==> src/rtl/fhe_alu_pkg.sv <==
// Shared FHE ALU sizing constants and the twiddle loader state encoding.
package fhe_alu_pkg;

  localparam int unsigned FSIZE = 32;
  localparam int unsigned E     = 8;
  localparam int unsigned LOG_E = 3;
  localparam int unsigned N     = 64;

  typedef enum logic [1:0] {
    ST_IDLE  = 2'd0,
    ST_LOAD  = 2'd1,
    ST_FLUSH = 2'd2
  } tw_state_e;

endpackage

==> src/rtl/twiddle_loader.sv <==
// Streams DMA beats into the per-stage W or WQ twiddle RAMs, one RAM row per beat,
// stage-major order, with registered write ports and last-beat framing check.
module twiddle_loader
  import fhe_alu_pkg::*;
#(
  parameter int unsigned FSIZE_P = FSIZE,
  parameter int unsigned LANES   = E / 2,
  parameter int unsigned STAGES  = LOG_E,
  parameter int unsigned DEPTH   = N / (E / 2)
) (
  input  logic                              clk,
  input  logic                              rst,
  input  logic                              start,
  input  logic                              sel_wq,
  input  logic                              abort,
  input  logic                              s_valid,
  output logic                              s_ready,
  input  logic [LANES*FSIZE_P-1:0]          s_data,
  input  logic                              s_last,
  output logic [STAGES*$clog2(DEPTH)-1:0]   W_waddr,
  output logic [STAGES*$clog2(DEPTH)-1:0]   WQ_waddr,
  output logic [STAGES*LANES*FSIZE_P-1:0]   W_wdata,
  output logic [STAGES*LANES*FSIZE_P-1:0]   WQ_wdata,
  output logic [STAGES*LANES-1:0]           W_wren,
  output logic [STAGES*LANES-1:0]           WQ_wren,
  output logic                              busy,
  output logic                              done,
  output logic                              err
);

  localparam int unsigned ADDR_W = $clog2(DEPTH);
  localparam int unsigned STG_W  = (STAGES > 1) ? $clog2(STAGES) : 1;
  localparam int unsigned BEAT_W = LANES * FSIZE_P;

  tw_state_e         state_q;
  logic [STG_W-1:0]  stage_q, stage_d;
  logic [ADDR_W-1:0] addr_q, addr_d;
  logic              sel_q;
  logic              busy_q;
  logic              done_q;
  logic              err_q;

  logic load_c;
  logic beat_c;
  logic write_c;
  logic final_c;

  assign load_c  = (state_q == ST_LOAD);
  assign s_ready = load_c;
  assign beat_c  = load_c && s_valid;
  // An abort in the same cycle as a beat swallows that beat entirely.
  assign write_c = beat_c && !abort;
  assign final_c = (stage_q == STG_W'(STAGES - 1)) && (addr_q == ADDR_W'(DEPTH - 1));

  always_comb begin
    stage_d = stage_q;
    addr_d  = addr_q;
    if (addr_q == ADDR_W'(DEPTH - 1)) begin
      addr_d  = '0;
      stage_d = stage_q + STG_W'(1);
    end else begin
      addr_d  = addr_q + ADDR_W'(1);
    end
  end

  always_ff @(posedge clk or posedge rst) begin
    if (rst) begin
      state_q <= ST_IDLE;
      stage_q <= '0;
      addr_q  <= '0;
      sel_q   <= 1'b0;
      busy_q  <= 1'b0;
      done_q  <= 1'b0;
      err_q   <= 1'b0;
    end else begin
      done_q <= 1'b0;
      case (state_q)
        ST_IDLE: begin
          if (start) begin
            state_q <= ST_LOAD;
            sel_q   <= sel_wq;
            err_q   <= 1'b0;
            busy_q  <= 1'b1;
            stage_q <= '0;
            addr_q  <= '0;
          end
        end
        ST_LOAD: begin
          if (abort) begin
            state_q <= ST_IDLE;
            busy_q  <= 1'b0;
            stage_q <= '0;
            addr_q  <= '0;
          end else if (s_valid) begin
            if (s_last != final_c) err_q <= 1'b1;
            if (final_c) begin
              state_q <= ST_FLUSH;
              busy_q  <= 1'b0;
              stage_q <= '0;
              addr_q  <= '0;
              done_q  <= !err_q && s_last;
            end else begin
              stage_q <= stage_d;
              addr_q  <= addr_d;
            end
          end
        end
        ST_FLUSH: state_q <= ST_IDLE;
        default:  state_q <= ST_IDLE;
      endcase
    end
  end

  // Table 0 is W, table 1 is WQ; each holds its own registered write ports.
  for (genvar t = 0; t < 2; t++) begin : g_tbl
    logic [STAGES-1:0][ADDR_W-1:0] waddr_q;
    logic [STAGES-1:0][BEAT_W-1:0] wdata_q;
    logic [STAGES-1:0][LANES-1:0]  wren_q;
    logic [STAGES-1:0]             hit_c;

    always_comb begin
      hit_c = '0;
      for (int s = 0; s < STAGES; s++) begin
        hit_c[s] = write_c && (sel_q == 1'(t)) && (stage_q == STG_W'(s));
      end
    end

    always_ff @(posedge clk or posedge rst) begin
      if (rst) begin
        waddr_q <= '0;
        wdata_q <= '0;
        wren_q  <= '0;
      end else begin
        for (int s = 0; s < STAGES; s++) begin
          wren_q[s] <= {LANES{hit_c[s]}};
          if (hit_c[s]) begin
            waddr_q[s] <= addr_q;
            wdata_q[s] <= s_data;
          end
        end
      end
    end
  end

  assign W_waddr  = g_tbl[0].waddr_q;
  assign W_wdata  = g_tbl[0].wdata_q;
  assign W_wren   = g_tbl[0].wren_q;
  assign WQ_waddr = g_tbl[1].waddr_q;
  assign WQ_wdata = g_tbl[1].wdata_q;
  assign WQ_wren  = g_tbl[1].wren_q;

  assign busy = busy_q;
  assign done = done_q;
  assign err  = err_q;

endmodule

==> config.mk <==
export PLATFORM = asap7
export DESIGN_NAME = twiddle_loader
export DESIGN_NICKNAME = d
export VERILOG_FILES = /design/src/rtl/fhe_alu_pkg.sv /design/src/rtl/twiddle_loader.sv
export SDC_FILE = /design/constraint.sdc
export NUM_CORES = 1
export LEC_CHECK = 0
export ABC_AREA = 1
export BUFFER_PORTS_ARGS = -buffer_cell BUFx2_ASAP7_75t_R
export CAP_MARGIN = 20
export CORE_MARGIN = 0.75
export CORE_UTILIZATION = 40
export CORNER = TC
export CTS_CLUSTER_SIZE = 25
export DETAILED_ROUTE_END_ITERATION = 10
export MAX_ROUTING_LAYER = M5
export PLACE_DENSITY = 0.73
export SYNTH_ARGS = -nofsm -noshare
export SYNTH_HDL_FRONTEND = slang
export SYNTH_SLANG_ARGS = --single-unit
==> constraint.sdc <==
# times in ps, capacitances in fF
create_clock -name clk -period 6220 [get_ports clk]
set_input_delay 1866 -clock clk [delete_from_list [all_inputs] [get_ports clk]]
set_output_delay 1866 -clock clk [all_outputs]
set_load 0.5 [all_outputs]
==> reports/results.md, run 1 <==
| Quantity | Value | Unit |
|---|---|---|
| NumNets Final | 5410 | - |
| Worst hold path depth | 1 | - |
| Initial detailed-routing violation count | 964 | - |
| Switching component of the power | 307 | uW |
| Floorplan die area | 1560 | um2 |
| Per-cell routed wire length | 2.82 | um |
| Unrepaired setup endpoints after global routing | no | - |
| Internal cell power | 442 | uW |
| Critical-path maximum fanout | 55 | - |
| Post-cts gate resize count | 0 | - |
| Run status | complete, but fails checks | - |
| Final Routed Wirelength | 16.0 | mm |
| Largest net degree at the start of global routing | 105 | - |
| Final-report max-slew violation count | 80 | - |
| Number of buffers created by CTS | 46 | - |
| Number of global-route vias before repair | 35810 | - |
| Number of vias in the routed layout | 41373 | - |
| Overall global routing resource usage | 15.6 | % |
| Number of unique standard cell types used by synthesis | 26 | - |
| Crit path arrival time | 2480 | ps |
| Switching Fraction | 41.0 | % |
| Critical path class | input port to flop | - |
| Reg-to-reg critical path endpoint | WQ_wdata[16] | - |
| Cell area after placement | 662 | um2 |
| Number of top-level pins | 955 | - |
| Wire length of the first global-routing pass | 23.3 | mm |
| Final setup violation count | 0 | - |
| Sequential power share | 37.1 | % |
| Proportion of netlist area held by the largest area contributor | 53.2 | % |
| Required time worst endpoint | 6292 | ps |
| Leakage dissipation | 0.388 | uW |
| Combinational cell fraction of total power | 47.7 | % |
| Placed cells | 5577 | - |
| Number of buffer cells added on primary ports | 954 | - |
| Sum of internal, switching and leakage power | 749 | uW |
| Max-slew headroom at the worst pin | -7.98 | % |
| Post-Syn Area | 577 | um2 |
| Peak ir drop on the vdd network | 599 | uV |
| CTS HTree Levels | 2 | - |
| TritonCTS clock tree | done | - |
| F_max | 415 | MHz |
| Initial Utilization | 40.2 | % |
| Clock latency at the later pin of the worst-skew pair | 103 | ps |
| Worst min-delay path startpoint | busy | - |
| Routed vias/inst | 7.31 | - |
| Final hold slack | 56.1 | ps |
| Startpoint of the worst-slack reg-to-reg timing path | state_q[1] | - |
| Final setup skew | 11.0 | ps |
| Number of cells on the worst reg-to-reg path | 9 | - |
| Number of inserted diodes | 0 | - |
| Die Span X | 39.5 | um |
| Min cycle time layout | 2408 | ps |
| Register area share after synthesis | 53.2 | % |
| Std cell rows | 140 | - |
| Half-perimeter wire length after placement | 11.4 | mm |
| Dominant cell type by area after synthesis | DFFASRHQNx1 | - |
| Violated checks | max-slew violations | - |
| Number of buffers added to fix hold violations after cts | 0 | - |
| Routability cong. | 0.628 | - |
| Capturing element type of the critical path | flop | - |
| Clock root buffer master | BUFx8 | - |
| Avg Cell Area, Syn | 0.156 | um2 |
| Worst Hold Path EP | busy | - |
| Synth-to-layout area growth | 18.0 | % |
| Area contributors post-synth | DFFASRHQNx1 53%, AOI21x1 32%, INVx1 7.1%, BUFx12f 3.2%, BUFx2 1.8% | - |
| Die span in y | 39.5 | um |
| Fill cell total of the finished layout | 7019 | - |
| Max-cap viol count | 0 | - |
| Post-CTS setup buffers | 0 | - |
| Period utilisation layout | 38.7 | % |
| Clock share of power | 15.2 | % |
| Cell area after layout | 681 | um2 |
| Antenna viol nets, final | 0 | - |
| CTS sink count | 810 | - |
| Core area | 1430 | um2 |
| Total DRC errors in the routed layout | 0 | - |
| Slew at the pin with the worst max-slew slack | 346 | ps |
| Iteration count of the initial detailed-routing pass | 4 | - |
| Share of final-layout standard cells stronger than drive strength 1 | 21.0 | % |
| Number of buffers on the longest clock path | 3 | - |
| Clock transition at the registers of the reported paths | 17 | ps |
| Critical path startpoint category | input port | - |
| Number of synthesized register bits | 810 | - |
| Hold Vio Cnt, Final | 0 | - |
| Cells after synthesis | 3688 | - |
| Non-filler instance count after layout | 5661 | - |
| Class of the worst hold path | flop to flop | - |
| Warning count from the yosys run | 1 | - |
| Global route overflow | 0 | - |
| Aggregate negative setup slack | 0 | ps |
| Areal power density over the cells | 1100 | nW/um2 |
| Reg-to-reg setup timing slack | 5484 | ps |
-- metrics by stage --
stage	setup slack, ps	utilization, %
final	3812	47.5
after global routing	3812	47.5
after CTS	3850	47.4
after detailed placement	3741	46.1
after global placement	3745	46.1
after floorplan	2081	-
-- cells by family after synthesis --
| family | synth area share (%) |
|---|---|
| DFF | 53.2 |
| buffers and inverters | 13.7 |
| other | 0.00758 |
| AOI/OAI and AO/OA | 32.4 |
| xor gates and xnor gates | 0.0278 |
| and+or+nand+nor | 0.740 |
-- synth_stat cells (all sizes together) --
library cell and instances:
AOI21 1588, INV 943, DFFASRHQN 810, BUF 288
NOR2 13, NAND2 11, AND3 10, OAI21 6
OA21 4, AO21 3, OR3 3, AND2 2
NAND3 2, NOR3 2, AOI211 1, TIEHI 1
XNOR2 1
-- placed cells by master, fill, tap and decap left out, drive strengths merged, types with 3 or more instances in the layout --
| cell type | n |
|---|---|
| AOI21 | 1588 |
| BUF | 1080 |
| INV | 961 |
| DFFASRHQN | 810 |
| TIEHI | 810 |
| NOR2 | 13 |
| NAND2 | 11 |
| AND3 | 10 |
| OAI21 | 6 |
| OA21 | 4 |
| OR3 | 3 |
| AO21 | 3 |
| CKINVDC | 3 |
-- sequential cells by signal, summed over array words and instances, names as in the netlist --
name and flops:
WQ_wren 3, state_q 2, done 1, sel_q 1, stage_q 2, addr_q 4, busy 1, W_wren 3
WQ_waddr 12, W_waddr 12, W_wdata 384, err 1, WQ_wdata 384
-- per-layer routing --
| metal | track usage [%] | part of all wire [%] | wire [um] |
|---|---|---|---|
| M2 | 27.1 | 32 | 5180 |
| M3 | 23.2 | 47 | 7520 |
| M4 | 6.58 | 17 | 2740 |
| M5 | 2.16 | 3.3 | 521 |
| M6 | - | 0 | 0 |
| M7 | - | 0 | 0 |
-- power groups by stage --
| stage | Sequential [uW] | Clock, uW | Combinational [uW] |
|---|---|---|---|
| floorplan | 285 | 0 | 245 |
| global placement | 282 | 0 | 352 |
| detailed placement | 283 | 0 | 356 |
| CTS | 279 | 114 | 357 |
| global route | 282 | 119 | 376 |
| finish | 278 | 114 | 357 |
-- final cells by class --
cell class	instances	area (um2)	share of cell area [%]
multi-input cells	1646	191	28.1
flip-flops and latches	810	307	45.1
clock buffers	62	16.2	2.38
inverters	943	41.4	6.08
well taps	351	10.2	1.50
repair buffers	1018	76.8	11.3
tie cells	810	35.4	5.20
clock inverters	21	2.73	0.400
-- worst max path at each step --
stage               start            end  cells after the start
floorplan             rst    WQ_waddr[0]                      1
global placement    abort  WQ_wdata[140]                      9
detailed placement  abort  WQ_wdata[260]                      9
CTS                 abort  WQ_wdata[293]                      9
global route        abort   WQ_wdata[12]                      9
finish              abort   WQ_wdata[16]                      9
-- critical path, stage by stage --
cell and delay (ps):
BUFx2 21, NOR3x2 27, AND3x2 36, BUFx3 75, BUFx3 102, BUFx3 88
BUFx3 116, AOI21x1 29, AOI21x1 19
(Power assumes the default switching activity.)
==> run 2: changes to the inputs <==
clock period = 2510 ps   (was 6220 ps; I/O delays follow)
==> reports/results.md, run 2 (same netlist as run 1, synthesis figures left out) <==
| Quantity | Value | Unit | vs previous |
|---|---|---|---|
| Post-cts gate resize count | 0 | - | unchanged |
| Final-report max-slew violation count | 0 | - | was 80 |
| Clock latency at the later pin of the worst-skew pair | 104 | ps | was 103 ps |
| Half-perimeter wire length after placement | 11.1 | mm | was 11.4 mm |
| Initial detailed-routing violation count | 922 | - | was 964 |
| Number of inserted diodes | 0 | - | unchanged |
| Reg-to-reg critical path endpoint | W_wdata[8] | - | was WQ_wdata[16] |
| Number of buffers created by CTS | 45 | - | was 46 |
| Global-route layer with the greatest usage | M2 | - | unchanged |
| Floorplan die area | 1560 | um2 | unchanged |
| Number of buffers on the longest clock path | 3 | - | unchanged |
| Class of the worst hold path | flop to flop | - | unchanged |
| Initial Utilization | 40.2 | % | unchanged |
| CTS HTree Levels | 2 | - | unchanged |
| Most common cell after layout, fill and taps aside | AOI21x1 | - | unchanged |
| Synth-to-layout area growth | 18.4 | % | was 18.0% |
| Finished Core Util | 47.6 | % | was 47.5% |
| Routed vias/inst | 7.27 | - | was 7.31 |
| Number of vias in the routed layout | 41161 | - | was 41373 |
| Critical path startpoint category | input port | - | unchanged |
| Cell mode on critical path | AOI21x1 | - | was BUFx3 |
| Required time worst endpoint | 2586 | ps | was 6292 ps |
| Worst min-delay path startpoint | busy | - | unchanged |
| Startpoint of the worst-slack reg-to-reg timing path | state_q[1] | - | unchanged |
| Hold Vio Cnt, Final | 0 | - | unchanged |
| Global route overflow | 0 | - | unchanged |
| Share of final-layout standard cells stronger than drive strength 1 | 21.0 | % | about the same |
| NumNets Final | 5407 | - | was 5410 |
| Largest net degree at the start of global routing | 141 | - | was 105 |
| Reg-to-reg setup timing slack | 1868 | ps | was 5484 ps |
| Number of buffer cells added on primary ports | 954 | - | unchanged |
| Min cycle time layout | 1200 | ps |  |
| Final setup skew | 10.5 | ps | was 11.0 ps |
| Combinational cell fraction of total power | 47.7 | % | about the same |
| Core area | 1430 | um2 | unchanged |
| Total DRC errors in the routed layout | 0 | - | unchanged |
| Run status | completed | - | was complete, but fails checks |
| Leading cell types in the layout, fill and taps excluded | 1588 x AOI21x1, 958 x BUFx2, 939 x INVx1 | - | was 1588 x AOI21x1, 962 x BUFx2, 939 x INVx1 |
| Buffers & Inverters on Critical Path | 4 | - | was 5 |
| Per-cell routed wire length | 2.79 | um | was 2.82 um |
| Areal power density over the cells | 2730 | nW/um2 | was 1100 nW/um2 |
| Slew at the pin with the worst max-slew slack | 317 | ps | was 346 ps |
| Clock root buffer master | BUFx8 | - | unchanged |
| Internal cell power | 1110 | uW | was 442 uW |
| Max-cap viol count | 0 | - | unchanged |
| Period utilisation layout | 47.8 | % |  |
| Antenna viol nets, final | 0 | - | unchanged |
| Clock share of power | 15.4 | % | was 15.2% |
| Sequential power share | 37.0 | % | was 37.1% |
| Number of buffers added to fix hold violations after cts | 0 | - | unchanged |
| M2 track utilization from global routing | 27.1 | % | about the same |
| Die span in y | 39.5 | um | unchanged |
| CTS sink count | 810 | - | unchanged |
| Capturing element type of the critical path | flop | - | unchanged |
| Number of cells on the worst reg-to-reg path | 8 | - | was 9 |
| Overall global routing resource usage | 15.4 | % | was 15.6% |
| Aggregate negative setup slack | 0 | ps | unchanged |
| Worst hold path depth | 1 | - | unchanged |
| Switching Fraction | 40.6 | % | was 41.0% |
| Unrepaired setup endpoints after global routing | no | - | unchanged |
| Slowest cell on crit path | AND3x2 | - | was BUFx3 |
| Max-slew headroom at the worst pin | 0.800 | % | was -7.98% |
| Final Routed Wirelength | 15.8 | mm | was 16.0 mm |
| Std cell rows | 140 | - | unchanged |
| Iteration count of the initial detailed-routing pass | 4 | - | unchanged |
| M4 demand-to-capacity share in global routing | 6.49 | % | was 6.58% |
| Number of top-level pins | 955 | - | unchanged |
| Switching component of the power | 756 | uW | was 307 uW |
| Worst Hold Path EP | busy | - | unchanged |
| M3 track utilization from global routing | 22.6 | % | was 23.2% |
| Crit-path leading delay family | buffers and inverters | - | unchanged |
| Slowest cell delay on critical path | 104 | ps | was 116 ps |
| Clock transition at the registers of the reported paths | 18 | ps | was 17 ps |
| Die Span X | 39.5 | um | unchanged |
| Critical-path maximum fanout | 63 | - | was 55 |
| Final setup violation count | 0 | - | unchanged |
| TritonCTS clock tree | done | - | unchanged |
| Wire length of the first global-routing pass | 22.9 | mm | was 23.3 mm |
| Series of cell instances along the critical path | BUFx2 > NOR3x2 > AND3x2 > BUFx10 > BUFx24 > BUFx3 > AOI21x1 > AOI21x1 | - | was BUFx2 > NOR3x2 > AND3x2 > BUFx3 > BUFx3 > BUFx3 > BUFx3 > AOI21x1 > AOI21x1 |
| Number of global-route vias before repair | 35508 | - | was 35810 |
| Routability cong. | 0.630 | - | was 0.628 |
| Peak ir drop on the vdd network | 1270 | uV | was 599 uV |
| Critical path class | input port to flop | - | unchanged |
| F_max | 833 | MHz |  |
| Crit path arrival time | 1276 | ps | was 2480 ps |
| Leakage dissipation | 0.393 | uW | was 0.388 uW |
| Post-CTS setup buffers | 0 | - | unchanged |
## run 2: changes by cell type in the layout (fill, tap and decap cells not counted), moves of 3 or more
cell    delta
BUFx3     -10
BUFx2      -4
INVx5      -4
BUFx24     +5
BUFx10     +9
BUFx8      +3
## run 2: layer usage
metal	share of wire (%)	routed length (um)	up-vias
M1	-	-	13842
M2	33	5170	23186
M3	47	7370	3590
M4	17	2750	543
M5	3.2	505	0
M6	0	0	0
M7	0	0	-
## run 2: metrics by stage
| step | std cells | area (um2) | hold WS, ps | setup WS, ps | power (uW) |
|---|---|---|---|---|---|
| after floorplan | 4497 | 612 | 55.1 | 627 | 1310 |
| after detailed placement | 5570 | 661 | 57.6 | 1271 | 1580 |
| final | 5658 | 683 | 56.3 | 1310 | 1860 |
| after CTS | 5652 | 680 | 57.0 | 1378 | 1860 |
| after global placement | 5570 | 661 | 56.9 | 1267 | 1570 |
| after global routing | 5658 | 683 | 57.7 | 1309 | 1930 |
## run 2: final cells by class
| cell class | count | area (um2) |
|---|---|---|
| clock inverter | 16 | 1.88 |
| clock buffer | 66 | 17.2 |
| sequential | 810 | 307 |
| timing repair buffer | 1016 | 78.6 |
| fill | 7052 | 752 |
| tap | 351 | 10.2 |
| inverter | 943 | 41.5 |
| multi-input combinational | 1646 | 191 |
| tie | 810 | 35.4 |
## run 2: how the worst max path moves through the flow
stage / startpoint / to / cells past startpoint
after floorplan: rst / WQ_waddr[0] / 1
after global placement: abort / W_wdata[269] / 7
after detailed placement: abort / WQ_wdata[266] / 8
after CTS: abort / WQ_wdata[19] / 8
after global routing: abort / W_wdata[4] / 8
final: abort / W_wdata[8] / 8
## run 2: power groups by stage
stage	registers, uW	clock network, uW	logic, uW
CTS	690	287	884
finish	689	286	888
detailed placement	699	0	882
global placement	697	0	870
global route	697	298	936
floorplan	698	0	607
